File: src/rtl/cpu_ctrl_pkg.sv
// Shared encodings for the multi-cycle MIPS controller: state codes, datapath
// select codes, error codes and the instruction-class priority decode.
package cpu_ctrl_pkg;

    typedef enum logic [2:0] {
        S_FETCH  = 3'd0,
        S_DECODE = 3'd1,
        S_EXEC   = 3'd2,
        S_MEM    = 3'd3,
        S_WB     = 3'd4,
        S_ERR    = 3'd5
    } state_e;

    localparam logic [2:0] ALU_R    = 3'b000;
    localparam logic [2:0] ALU_OR   = 3'b001;
    localparam logic [2:0] ALU_ADD  = 3'b010;
    localparam logic [2:0] ALU_SUB  = 3'b011;
    localparam logic [2:0] ALU_LUI  = 3'b100;

    localparam logic [2:0] RDS_ALU  = 3'b000;
    localparam logic [2:0] RDS_MEM  = 3'b001;
    localparam logic [2:0] RDS_LINK = 3'b010;

    localparam logic [2:0] PC_NEXT   = 3'b000;
    localparam logic [2:0] PC_BRANCH = 3'b001;
    localparam logic [2:0] PC_JUMP   = 3'b010;
    localparam logic [2:0] PC_REG    = 3'b011;

    localparam logic [2:0] DST_RT   = 3'b000;
    localparam logic [2:0] DST_RD   = 3'b001;
    localparam logic [2:0] DST_RA   = 3'b010;

    localparam logic [1:0] ERR_NONE     = 2'b00;
    localparam logic [1:0] ERR_ILLEGAL  = 2'b01;
    localparam logic [1:0] ERR_FETCH_TO = 2'b10;
    localparam logic [1:0] ERR_MEM_TO   = 2'b11;

    typedef enum logic [3:0] {
        C_NONE, C_R, C_ORI, C_LW, C_SW, C_BEQ, C_LUI, C_JAL, C_JAS, C_JR
    } iclass_e;

    // Several flags set at once resolve to the highest-priority class.
    function automatic iclass_e decode_class(
        input logic rtype, input logic ori, input logic lw, input logic sw,
        input logic beq, input logic lui, input logic jal, input logic jas,
        input logic jr
    );
        if (rtype)    return C_R;
        else if (ori) return C_ORI;
        else if (lw)  return C_LW;
        else if (sw)  return C_SW;
        else if (beq) return C_BEQ;
        else if (lui) return C_LUI;
        else if (jal) return C_JAL;
        else if (jas) return C_JAS;
        else if (jr)  return C_JR;
        else          return C_NONE;
    endfunction

    function automatic logic [2:0] class_aluop(input iclass_e c);
        case (c)
            C_ORI:       return ALU_OR;
            C_LW, C_SW:  return ALU_ADD;
            C_BEQ:       return ALU_SUB;
            C_LUI:       return ALU_LUI;
            default:     return ALU_R;
        endcase
    endfunction

endpackage

File: src/rtl/mem_wait_timer.sv
// Counts stalled cycles of one memory access; flags the cycle in which the
// wait would reach TIMEOUT if the access still has not completed.
module mem_wait_timer #(
    parameter int TIMEOUT = 15
) (
    input  logic clk,
    input  logic reset_n,
    input  logic clr,
    input  logic en,
    output logic timeout
);

    localparam int W = $clog2(TIMEOUT + 1);
    localparam logic [W-1:0] LAST = W'(TIMEOUT - 1);

    logic [W-1:0] cnt;

    always_ff @(posedge clk or negedge reset_n) begin
        if (!reset_n)  cnt <= '0;
        else if (clr)  cnt <= '0;
        else if (en)   cnt <= cnt + W'(1);
    end

    assign timeout = en && (cnt == LAST);

endmodule

File: src/rtl/multicycle_ctrl_fsm.sv
// Multi-cycle sequencing controller: steps each instruction through
// FETCH/DECODE/EXEC/MEM/WB over a shared memory port and counts retirements.
module multicycle_ctrl_fsm
    import cpu_ctrl_pkg::*;
#(
    parameter int TIMEOUT = 15,
    parameter int CNT_W   = 32
) (
    input  logic             clk,
    input  logic             reset_n,
    input  logic             RType,
    input  logic             ORI,
    input  logic             LW,
    input  logic             SW,
    input  logic             BEQ,
    input  logic             LUI,
    input  logic             JAL,
    input  logic             JAS,
    input  logic             JR,
    input  logic             Zero,
    input  logic             mem_ready,
    output logic             mem_req,
    output logic             mem_we,
    output logic             IRWrite,
    output logic             PCWrite,
    output logic             RegWrite,
    output logic [2:0]       ALUOP,
    output logic [2:0]       RegDataSrc,
    output logic [2:0]       PCSrc,
    output logic [2:0]       RegDst,
    output logic [2:0]       state,
    output logic             retire,
    output logic [CNT_W-1:0] retire_cnt,
    output logic             err,
    output logic [1:0]       err_code
);

    // Memory handshake: mem_req stays high for every FETCH/MEM cycle, mem_we
    // qualifies it, and an access completes in the cycle mem_ready is high.

    logic [2:0] state_q;
    logic [2:0] state_d;
    logic [1:0] err_code_d;
    iclass_e    cls;
    logic       wait_en;
    logic       wait_clr;
    logic       timeout;

    assign cls   = decode_class(RType, ORI, LW, SW, BEQ, LUI, JAL, JAS, JR);
    assign state = state_q;

    assign wait_en  = ((state_q == S_FETCH) || (state_q == S_MEM)) && !mem_ready;
    assign wait_clr = (state_d != state_q);

    mem_wait_timer #(.TIMEOUT(TIMEOUT)) u_timer (
        .clk     (clk),
        .reset_n (reset_n),
        .clr     (wait_clr),
        .en      (wait_en),
        .timeout (timeout)
    );

    always_ff @(posedge clk or negedge reset_n) begin
        if (!reset_n) state_q <= S_FETCH;
        else          state_q <= state_d;
    end

    always_comb begin
        state_d    = state_q;
        err_code_d = ERR_NONE;
        case (state_q)
            S_FETCH: begin
                if (mem_ready) begin
                    state_d = S_DECODE;
                end else if (timeout) begin
                    state_d    = S_ERR;
                    err_code_d = ERR_FETCH_TO;
                end
            end
            S_DECODE: begin
                case (cls)
                    C_NONE: begin
                        state_d    = S_ERR;
                        err_code_d = ERR_ILLEGAL;
                    end
                    C_JAL, C_JAS, C_JR: state_d = S_FETCH;
                    default:            state_d = S_EXEC;
                endcase
            end
            S_EXEC: begin
                case (cls)
                    C_BEQ:      state_d = S_FETCH;
                    C_LW, C_SW: state_d = S_MEM;
                    default:    state_d = S_WB;
                endcase
            end
            S_MEM: begin
                if (mem_ready) begin
                    state_d = (cls == C_SW) ? S_FETCH : S_WB;
                end else if (timeout) begin
                    state_d    = S_ERR;
                    err_code_d = ERR_MEM_TO;
                end
            end
            S_WB:    state_d = S_FETCH;
            S_ERR:   state_d = S_ERR;
            default: state_d = S_FETCH;
        endcase
    end

    always_comb begin
        mem_req    = 1'b0;
        mem_we     = 1'b0;
        IRWrite    = 1'b0;
        PCWrite    = 1'b0;
        RegWrite   = 1'b0;
        retire     = 1'b0;
        ALUOP      = ALU_R;
        RegDataSrc = RDS_ALU;
        PCSrc      = PC_NEXT;
        RegDst     = DST_RT;
        case (state_q)
            S_FETCH: begin
                mem_req = 1'b1;
                if (mem_ready) begin
                    IRWrite = 1'b1;
                    PCWrite = 1'b1;
                end
            end
            S_DECODE: begin
                case (cls)
                    C_JAL: begin
                        RegWrite   = 1'b1;
                        RegDst     = DST_RA;
                        RegDataSrc = RDS_LINK;
                        PCWrite    = 1'b1;
                        PCSrc      = PC_JUMP;
                        retire     = 1'b1;
                    end
                    C_JAS: begin
                        PCWrite = 1'b1;
                        PCSrc   = PC_JUMP;
                        retire  = 1'b1;
                    end
                    C_JR: begin
                        PCWrite = 1'b1;
                        PCSrc   = PC_REG;
                        retire  = 1'b1;
                    end
                    default: ;
                endcase
            end
            S_EXEC: begin
                ALUOP = class_aluop(cls);
                if (cls == C_BEQ) begin
                    PCSrc   = PC_BRANCH;
                    PCWrite = Zero;
                    retire  = 1'b1;
                end
            end
            S_MEM: begin
                mem_req = 1'b1;
                mem_we  = (cls == C_SW);
                ALUOP   = ALU_ADD;
                retire  = mem_ready && (cls == C_SW);
            end
            S_WB: begin
                RegWrite   = 1'b1;
                retire     = 1'b1;
                ALUOP      = class_aluop(cls);
                RegDst     = (cls == C_R)  ? DST_RD  : DST_RT;
                RegDataSrc = (cls == C_LW) ? RDS_MEM : RDS_ALU;
            end
            default: ;
        endcase
        // Reset must silence the port at once, even mid-access.
        if (!reset_n) begin
            mem_req    = 1'b0;
            mem_we     = 1'b0;
            IRWrite    = 1'b0;
            PCWrite    = 1'b0;
            RegWrite   = 1'b0;
            retire     = 1'b0;
            ALUOP      = ALU_R;
            RegDataSrc = RDS_ALU;
            PCSrc      = PC_NEXT;
            RegDst     = DST_RT;
        end
    end

    always_ff @(posedge clk or negedge reset_n) begin
        if (!reset_n) begin
            retire_cnt <= '0;
            err        <= 1'b0;
            err_code   <= ERR_NONE;
        end else begin
            if (retire) retire_cnt <= retire_cnt + CNT_W'(1);
            if ((state_d == S_ERR) && (state_q != S_ERR)) begin
                err      <= 1'b1;
                err_code <= err_code_d;
            end
        end
    end

endmodule

File: config.mk
export PLATFORM = asap7
export DESIGN_NAME = multicycle_ctrl_fsm
export DESIGN_NICKNAME = d
export VERILOG_FILES = /design/src/rtl/cpu_ctrl_pkg.sv /design/src/rtl/mem_wait_timer.sv /design/src/rtl/multicycle_ctrl_fsm.sv
export SDC_FILE = /design/constraint.sdc
export NUM_CORES = 1
export LEC_CHECK = 0
export BUFFER_PORTS_ARGS = -buffer_cell BUFx2_ASAP7_75t_R
export CORE_MARGIN = 1
export CORE_UTILIZATION = 50
export CORNER = TC
export CTS_BUF_LIST = BUFx2_ASAP7_75t_R
export CTS_CLUSTER_DIAMETER = 40
export DETAILED_ROUTE_END_ITERATION = 10
export HOLD_SLACK_MARGIN = 8.0
export PLACE_DENSITY = 0.81
export SLEW_MARGIN = 20
export SYNTH_ARGS = -nofsm -noshare
export SYNTH_HDL_FRONTEND = slang
export SYNTH_SLANG_ARGS = --single-unit
export TNS_END_PERCENT = 30
File: constraint.sdc
# times in ps, capacitances in fF
create_clock -name clk -period 799 [get_ports clk]
set_input_delay 159.8 -clock clk [delete_from_list [all_inputs] [get_ports clk]]
set_output_delay 159.8 -clock clk [all_outputs]
set_load 10 [all_outputs]
==> results.txt, run 1 <==
----------------------------------------------------
[Global routing]
  Remaining global-route overflow ... 0
  Overall track demand over capacity in global routing ... 0.0772
  Number of global-route vias before repair ... 2,897
  Maximum number of pins on one net before global-route repair ... 34
  Global-route wire length before repair ... between 1000 and 1500 um

[Power]
  PD cells ... roughly 4300 nW/um^2
  Leakage Power ... between 0.03 and 0.04 uW
  VDD IR max ... 1390 uV
  Overall Power ... 203 uW

[Layout]
  Count of nets after finishing ... 399
  Post-route design area ... 47.0 sq um
  Area growth from synthesis to final layout ... 20.4%
  Share of cells above drive strength 1 ... 0.336
  Diodes inserted ... 0

[Worst setup path]
  Worst Path Buf+Inv ... 4
  Critical-path cell list ... BUFx2 > NOR3x1 > AND5x1 > OA21x2 > OA21x2 > AOI21x1 > BUFx3 > INVx1 > BUFx2
  Launching element type of the critical path ... input pin
  Crit path kind ... input pin to output port
  Max stage delay on crit path ... 49 ps
  Kind of cell adding the most delay to the critical path ... buffers and inverters
  Cell type of the slowest stage on the worst timing path ... AND5x1
  Worst Setup End Kind ... output port
  WP data arrival ... about 450 ps
  CP Max Fanout ... 33
  Data required time of the worst path ... between 600 and 700 ps

[Detailed routing]
  Detailed-route vias per instance ... 6.54
  Via count of the routed design ... around 2,900
  Routed wl M3 ... 369 um
  Amount of wire on M4 after detailed routing ... between 80 and 90 um
  1st-pass router iterations ... 3
  Violation count after the first detailed-route iteration ... ~110
  Drt wl/cell ... approximately 1.6 um
  Antenna Nets Post-Route ... 0
  Total Wirelength ... about 740 um
  M2 routed wirelength after detailed routing ... 253 um
  Residual DRC ... 0

[Clock tree]
  Clock-pin slew reported for the worst setup and hold paths after clock tree synthesis ... 40 ps
  Clock tree root driver cell ... BUFx2
  Clock tree from TritonCTS ... done
  Resized Gates After CTS ... 0
  CTS sink cnt ... 42
  Clk buf depth ... 2
  Post-CTS setup buffers ... 0
  Cts bufs inserted ... 5
  Clock H-tree levels ... 2
  Insertion delay to the later sink of the worst-skew pair ... 55 ps
  Number of buffers inserted for hold repair after clock tree synthesis ... 0

[Logic synthesis]
  YS warnings ... 1
  Number of instances in the synthesized netlist ... 285
  Netlist cell types ... 30
  Portion of synthesized cell area occupied by the leading cell type ... 0.407
  Number of storage elements in the synthesis netlist ... 42
  Post-synthesis sequential area ratio ... 0.407
  Mapped Avg Cell Area ... 0.137 sq um
  Synth area leaders ... DFFASRHQNx1, XNOR2x2, INVx1
  Synthesized cell area ... 39.1 sq um
  Cell type with the highest aggregate area in the netlist ... DFFASRHQNx1

[Floorplan]
  Number of placed I/O pins ... 69
  Area of the die ... between 100 and 150 sq um
  Area inside the core boundary ... 76.0 sq um
  Die X ... 10.8 um
  Starting Density ... 0.514
  Rows ... 32
  Die Height ... approximately 11 um

[Placement]
  DP HPWL ... 584 um
  Placement-stage cell area ... 46.4 sq um
  Placer's final routability congestion estimate ... 0.547
  Port Buffers ... 65

[Timing]
  Final setup fails ... 0
  Post-route setup TNS ... 0 ps
  Achievable Freq ... about 1.6 GHz
  Final slew viol count ... 0
  RSZ-0062 raised after global routing ... no
  Clock skew ... 5.71 ps
  Part of the cycle the worst path needs ... 0.760
  Min Clock Period, post-route ... around 600 ps
  Final-report hold violation count ... 0
  Slew margin rel. ... 0.674
  Slew at the pin with the worst max-slew slack ... 104 ps

[Run]
  Number of violations of the max-capacitance limit ... 0

[Status]
  Status ... completed

[Hold path]
  Min-Delay Path Class ... flip-flop to flip-flop

----------------------------------------------------
-- placed cells by master, fill, tap and decap left out --
| master | n |
|---|---|
| INVx1 | 45 |
| XNOR2x1 | 11 |
| NOR2x1 | 18 |
| OR5x1 | 10 |
| OA211x2 | 4 |
| OA21x2 | 13 |
| BUFx2 | 71 |
| OR3x2 | 1 |
| OR2x2 | 8 |
| OR3x1 | 16 |
| INVx4 | 1 |
| OR4x1 | 17 |
| AND3x1 | 14 |
| AND5x1 | 3 |
| OAI22x1 | 1 |
| AO32x1 | 4 |
| OR4x2 | 2 |
| AND2x2 | 9 |
| AOI21x1 | 3 |
| TIELOx1 | 3 |
| NOR3x1 | 4 |
| TIEHIx1 | 42 |
| AO21x1 | 12 |
| XNOR2x2 | 17 |
| BUFx3 | 2 |
| OA31x2 | 1 |
| NAND2x1 | 4 |
| AND4x1 | 5 |
| DFFASRHQNx1 | 42 |
| INVx3 | 1 |
| OAI21x1 | 3 |
-- Yosys cell counts --
library cell / n
OAI22x1: 1
OR4x1: 17
BUFx2: 11
AND4x1: 5
OA211x2: 4
BUFx6f: 1
AND5x1: 3
XNOR2x1: 11
TIEHIx1: 1
NOR3x1: 4
AND2x2: 9
OR4x2: 2
AO32x1: 4
OAI21x1: 3
OR2x2: 8
AND3x1: 14
AO21x1: 12
XNOR2x2: 17
NAND2x1: 4
BUFx3: 4
OA21x2: 13
OR3x2: 1
INVx1: 45
DFFASRHQNx1: 42
OR5x1: 10
TIELOx1: 1
NOR2x1: 18
OA31x2: 1
AOI21x1: 3
OR3x1: 16
-- metal layers --
layer,vias up,global-route usage,share of wire
M3,210,0.157,0.50
M1,1108,-,-
M4,47,0.0261,0.11
M5,0,0.0253,0.043
M7,-,0,0
M6,0,0,0
M2,1583,0.169,0.34
-- area by class of cell --
cell class,count,area (sq um)
multi-input cells,180,19.8
flip-flops and latches,42,15.9
repair buffers,67,4.91
clock inverters,2,0.160
clock buffers,6,0.437
inverters,45,1.97
well taps,64,1.87
tie cells,45,1.97
fillers,448,29.0
-- through the flow --
stage | hold WS (ps) | util | std cells | worst slack [ps]
final | 60.9 | 0.618 | 451 | 192
after detailed placement | 63.4 | 0.611 | 443 | 197
after global routing | 64.3 | 0.618 | 451 | 184
after global placement | 61.4 | 0.611 | 443 | 202
after CTS | 61.1 | 0.618 | 451 | 197
after floorplan | 58.9 | - | 328 | 200
-- cell families after synthesis --
kind of cell | Yosys count | synth area share
and+or+nand+nor | 111 | 0.276
buffers and inverters | 61 | 0.0836
DFF | 42 | 0.407
AOI/OAI and AO/OA | 41 | 0.112
xor gates and xnor gates | 28 | 0.119
other | 2 | 0.00224
-- path summary, 6_finish.rpt --
path                       slack [ps]           start              to  cells past startpoint
max in group asynchronous         596         reset_n   retire_cnt[0]                      2
max                               192              LW          retire                      9
min in group asynchronous         109         reset_n  u_timer.cnt[2]                      1
max reg2reg                       373   retire_cnt[2]  retire_cnt[20]                      7
min                                61  retire_cnt[14]  retire_cnt[14]                      1
min reg2reg                        61  retire_cnt[14]  retire_cnt[14]                      1
-- power by group --
part	switching [uW]	total, uW	internal [uW]
Clock	20.5	29.2	8.74
Sequential	12.2	66.6	54.3
Combinational	70.1	107	36.7
Total	103	203	99.8
-- flip-flops by register name, indices dropped and copies added (netlist names) --
| signal | flops |
|---|---|
| err_code | 2 |
| retire_cnt | 32 |
| err | 1 |
| u_timer.cnt | 4 |
| state | 3 |
(Power assumes the default switching activity.)
==> inputs of run 2 (changes only) <==
- PLACE_DENSITY: 0.81 -> 0.83
- clock period: 799 -> 550 ps (I/O delays scaled with it)
==> run 2 against run 1 <==
  * Setup slack got worse by 140 ps
  * Sequential power increased by 44%
  * Cell area about the same
  * Critical endpoint is now ALUOP[2]
  * Largest power group unchanged
==> results.txt, run 2 (same netlist as run 1, synthesis figures left out) <==
----------------------------------------------------
[Worst setup path]
  CP Max Fanout ... 12
  Reg-to-Reg End ... retire_cnt[9]
  Data required time of the worst path ... 440 ps
  Count of cells along the worst register-to-register path ... 8
  WP data arrival ... around 390 ps
  Reg-to-reg startpoint ... state[0]
  Worst Setup End Kind ... output port
  Launching element type of the critical path ... flip-flop
  Crit path kind ... flip-flop to output port
  Register-to-register path setup slack ... 121 ps

[Layout]
  Post-route design area ... 47.0 sq um
  Commonest non-fill, non-tap cells in the layout ... BUFx2, INVx1, DFFASRHQNx1, TIEHIx1, NOR2x1
  Leading cell type in the layout, fill and taps excluded ... BUFx2
  Final non-filler cell total ... roughly 450
  Top register by number of flip-flops ... retire_cnt
  Post-route core utilization ... 0.619
  Filler cells ... 418
  Storage cell area ... roughly 16 sq um
  Count of nets after finishing ... around 400
  Multi-input combinational cell area ... between 15 and 20 sq um
  Share of cells above drive strength 1 ... 0.336
  Diodes inserted ... 0
  Largest register FFs ... 32
  Area growth from synthesis to final layout ... 20.4%

[Global routing]
  Remaining global-route overflow ... 0
  Overall track demand over capacity in global routing ... 0.0771
  Maximum number of pins on one net before global-route repair ... 44
  Global-route wire length before repair ... 1220 um
  Number of global-route vias before repair ... between 2,000 and 3,000

[Power]
  Leakage Power ... 0.0364 uW
  Combinational power share ... 0.528
  VDD IR max ... 2240 uV
  Clk network pwr share ... 0.146
  Sw Share ... 0.511
  Internal power ... 144 uW
  Net load switching power ... about 150 uW
  Sequential power share ... 0.326
  PD cells ... 6260 nW/um^2

[Clock tree]
  Clk buf depth ... 2
  CTS sink cnt ... 42
  Cts bufs inserted ... 5
  Clock H-tree levels ... 2
  Clock tree root driver cell ... BUFx2
  Post-CTS setup buffers ... 0
  Clock-pin slew reported for the worst setup and hold paths after clock tree synthesis ... 41 ps
  Number of buffers inserted for hold repair after clock tree synthesis ... 0
  Resized Gates After CTS ... 0
  Insertion delay to the later sink of the worst-skew pair ... 56 ps
  Clock tree from TritonCTS ... done

[Timing]
  Post-route setup TNS ... 0 ps
  Slew margin rel. ... 0.613
  Clock skew ... 5.57 ps
  Achievable Freq ... 2.01 GHz
  Final slew viol count ... 0
  Final setup fails ... 0
  Part of the cycle the worst path needs ... 0.905
  Final-report hold violation count ... 0
  Crit path setup slack, layout ... 52.5 ps
  RSZ-0062 raised after global routing ... no
  Slew at the pin with the worst max-slew slack ... ~120 ps
  Min Clock Period, post-route ... approximately 500 ps

[Placement]
  Cells after DPL ... 443
  Post-placement setup slack ... between 80 and 90 ps
  DP HPWL ... 585 um
  Placer's final routability congestion estimate ... 0.541
  Port Buffers ... 65
  Placement-stage cell area ... 46.4 sq um

[Detailed routing]
  Via count of the routed design ... 2,995
  Drt wl/cell ... around 1.6 um
  Amount of wire on M4 after detailed routing ... 88 um
  Total Wirelength ... 737 um
  M2 routed wirelength after detailed routing ... about 260 um
  1st-pass router iterations ... 2
  Routed wl M3 ... 363 um
  Detailed-route vias per instance ... 6.64
  Antenna Nets Post-Route ... 0
  Residual DRC ... 0
  Violation count after the first detailed-route iteration ... 100

[Floorplan]
  Die Height ... about 11 um
  Area inside the core boundary ... 76.0 sq um
  Die X ... 10.8 um
  Number of placed I/O pins ... a little under 70
  Starting Density ... 0.514
  Area of the die ... roughly 120 sq um
  Rows ... 32

[Status]
  Status ... completed

[Hold path]
  Cells on Worst Hold Path ... 1
  Min-Delay Path Class ... flip-flop to flip-flop
  Endpoint, Worst Hold ... retire_cnt[14]
  Critical hold path startpoint ... retire_cnt[14]

[Run]
  Number of violations of the max-capacitance limit ... 0

----------------------------------------------------
## run 2: cell count changes in the layout (fill, tap and decap cells not counted)
| cell | before | now |
|---|---|---|
| INVx6 | 0 | 1 |
| INVx4 | 1 | 0 |
| INVx2 | 0 | 1 |
| BUFx2 | 71 | 70 |
## run 2: layer usage
metal / up-vias / share of wire / global-route usage
M3: 248 / 0.49 / 0.153
M7: - / 0 / 0
M5: 0 / 0.037 / 0.0212
M1: 1109 / - / -
M4: 50 / 0.12 / 0.0261
M6: 0 / 0 / 0
M2: 1588 / 0.35 / 0.177
## run 2: per-stage QoR
step	hold slack [ps]	total power (uW)
detailed placement	62.7	253
global route	62.5	305
floorplan	58.9	230
global placement	62.2	252
CTS	60.6	295
finish	60.4	294
## run 2: power by group through the flow
stage | clock network (uW) | logic [uW] | registers (uW)
after floorplan | 0 | 139 | 90.7
after global placement | 0 | 154 | 98.3
final | 42.9 | 155 | 96.1
after detailed placement | 0 | 155 | 98.2
after CTS | 43.8 | 155 | 96.0
after global routing | 46.7 | 161 | 97.3
## run 2: critical path: stages, from the launching register on
cell	delay, ps
DFFASRHQNx1	103
INVx1	47
AND2x2	32
AND3x1	37
AO21x1	27
AND5x1	42
BUFx2	39
## run 2: cell type report
type	count	area share
Clock buffer	5	0.00775
Clock inverter	3	0.00527
Inverter	45	0.0418
Multi-Input combinational cell	180	0.421
Sequential cell	42	0.338
Tap cell	64	0.0397
Tie cell	45	0.0418
Timing Repair Buffer	67	0.104
## run 2: worst max-delay path by stage
stage	startpoint	endpoint	slack [ps]	cells past startpoint
2_1_floorplan	LW	retire	51	9
3_3_place_gp	LW	PCWrite	88	7
3_5_place_dp	LW	PCWrite	85	7
4_1_cts	state[2]	ALUOP[2]	59	6
5_1_grt	state[2]	ALUOP[2]	44	6
6_report	state[2]	ALUOP[2]	52	6
==> inputs of run 3 (changes only) <==
- CORE_MARGIN: 1 -> not set
- PLACE_DENSITY: 0.83 -> not set
- PLACE_DENSITY_LB_ADDON: not set -> 0.3
- SLEW_MARGIN: 20 -> not set
==> run 3 against run 2 <==
  * Cell area about the same
  * Cell count unchanged
  * Clock-buffer cell count up 2
  * Core utilization about the same
  * Critical path depth unchanged
  * Sequential share of layout area about the same
  * Via count down 3.1%
==> results.txt, run 3 (same netlist as run 1, synthesis figures left out) <==
----------------------------------------------------
[Global routing]
  Number of global-route vias before repair ... around 2,700
  Maximum number of pins on one net before global-route repair ... 46
  Overall track demand over capacity in global routing ... 0.0760
  Remaining global-route overflow ... 0
  Global-route wire length before repair ... between 1000 and 1500 um

[Power]
  Sw Share ... 0.501
  VDD IR max ... 2070 uV
  Overall Power ... roughly 290 uW
  Leakage Power ... 0.0363 uW
  Net load switching power ... 146 uW
  Internal power ... 146 uW
  Sequential power share ... 0.330
  Clk network pwr share ... 0.141
  PD cells ... 6220 nW/um^2
  Combinational power share ... 0.530

[Worst setup path]
  WP data arrival ... 377 ps
  Launching element type of the critical path ... flip-flop
  Kind of cell adding the most delay to the critical path ... simple AND/OR/NAND/NOR gates
  Worst Setup End Kind ... output port
  CP Max Fanout ... 12
  Critical-path cell list ... INVx1 > AND2x2 > AND3x1 > AO21x1 > AND5x1 > BUFx2
  Cell type of the slowest stage on the worst timing path ... DFFASRHQNx1
  Worst Path Buf+Inv ... 2
  Max stage delay on crit path ... approximately 100 ps
  Crit path kind ... flip-flop to output port
  Data required time of the worst path ... 440 ps

[Layout]
  Diodes inserted ... 0
  Multi-input combinational cell area ... 19.8 sq um
  Storage cell area ... 15.9 sq um
  Share of cells above drive strength 1 ... 0.336
  Filler cells ... approximately 440
  Final non-filler cell total ... 451
  Largest register FFs ... 32
  Count of nets after finishing ... 399
  Top register by number of flip-flops ... retire_cnt
  Commonest non-fill, non-tap cells in the layout ... BUFx2, INVx1, DFFASRHQNx1, TIEHIx1, NOR2x1
  Area growth from synthesis to final layout ... 20.3%
  Leading cell type in the layout, fill and taps excluded ... BUFx2

[Timing]
  Final-report hold violation count ... 0
  Min Clock Period, post-route ... roughly 500 ps
  Final setup fails ... 0
  Achievable Freq ... 2.05 GHz
  RSZ-0062 raised after global routing ... no
  Crit path setup slack, layout ... 62.6 ps
  Worst-case hold slack ... 60.5 ps
  Part of the cycle the worst path needs ... 0.886
  Post-route setup TNS ... 0 ps
  Final slew viol count ... 0
  Slew margin rel. ... 0.586
  Slew at the pin with the worst max-slew slack ... 133 ps
  Clock skew ... between 5 and 6 ps

[Detailed routing]
  Drt wl/cell ... 1.61 um
  Violation count after the first detailed-route iteration ... 90
  Detailed-route vias per instance ... 6.44
  Antenna Nets Post-Route ... 0
  Residual DRC ... 0
  Via count of the routed design ... 2,903
  1st-pass router iterations ... 3
  Total Wirelength ... between 700 and 800 um

[Placement]
  DP HPWL ... 576 um
  Placer's final routability congestion estimate ... 0.531
  Post-placement setup slack ... about 83 ps
  Port Buffers ... 65
  Cells after DPL ... around 440

[Run]
  Number of violations of the max-capacitance limit ... 0

[Clock tree]
  Insertion delay to the later sink of the worst-skew pair ... approximately 53 ps
  CTS sink cnt ... 42
  Clock tree from TritonCTS ... done
  Clk buf depth ... 2
  Clock H-tree levels ... 2
  Resized Gates After CTS ... 0
  Clock-pin slew reported for the worst setup and hold paths after clock tree synthesis ... 37 ps
  Number of buffers inserted for hold repair after clock tree synthesis ... 0
  Cts bufs inserted ... 5
  Clock tree root driver cell ... BUFx2
  Post-CTS setup buffers ... 0

[Floorplan]
  Die Height ... 10.8 um
  Starting Density ... 0.514
  Area of the die ... 118 sq um
  Rows ... 32
  Die X ... 10.8 um
  Number of placed I/O pins ... 69
  Area inside the core boundary ... 76.0 sq um

[Hold path]
  Min-Delay Path Class ... flip-flop to flip-flop

[Status]
  Status ... completed

----------------------------------------------------
==> run 3: changes by cell type in the layout (fill, tap and decap cells not counted) <==
cell	change
INVx6	-1
INVx2	-1
BUFx2	+2
==> run 3: through the flow <==
step,cell area [sq um],util
after floorplan,41.0,-
after global placement,46.4,0.611
after detailed placement,46.4,0.611
after CTS,47.0,0.618
after global routing,47.0,0.618
final,47.0,0.618
==> run 3: worst paths after layout <==
| path | start | to | slack, ps | cells after the start |
|---|---|---|---|---|
| worst max-delay path | state[2] | ALUOP[2] | 63 | 6 |
| worst min-delay path | retire_cnt[14] | retire_cnt[14] | 61 | 1 |
| worst max register to register | retire_cnt[2] | retire_cnt[20] | 121 | 7 |
| worst min register to register | retire_cnt[14] | retire_cnt[14] | 61 | 1 |
| max in group asynchronous | reset_n | retire_cnt[19] | 410 | 2 |
| min in group asynchronous | reset_n | err_code[1] | 101 | 2 |
==> run 3: layout make-up <==
type | instances | area share
tap | 64 | 0.0397
clock buffer | 7 | 0.0109
inverter | 45 | 0.0419
tie | 45 | 0.0419
sequential | 42 | 0.339
multi-input combinational | 180 | 0.421
timing repair buffer | 67 | 0.104
clock inverter | 1 | 0.00155
==> run 3: per-layer routing <==
| layer | up-vias | GRT usage | wire length [um] |
|---|---|---|---|
| M7 | - | 0 | 0 |
| M6 | 0 | 0 | 0 |
| M5 | 0 | 0.0167 | 20 |
| M4 | 40 | 0.0277 | 69 |
| M3 | 199 | 0.157 | 381 |
| M2 | 1555 | 0.168 | 257 |
| M1 | 1109 | - | - |
==> run 3: power by group through the flow <==
| stage | registers, uW | logic (uW) | clock network, uW |
|---|---|---|---|
| final | 96.3 | 155 | 41.1 |
| after global routing | 97.4 | 160 | 44.0 |
| after CTS | 96.2 | 155 | 42.3 |
| after detailed placement | 98.3 | 155 | 0 |
| after global placement | 98.3 | 154 | 0 |
| after floorplan | 90.7 | 139 | 0 |
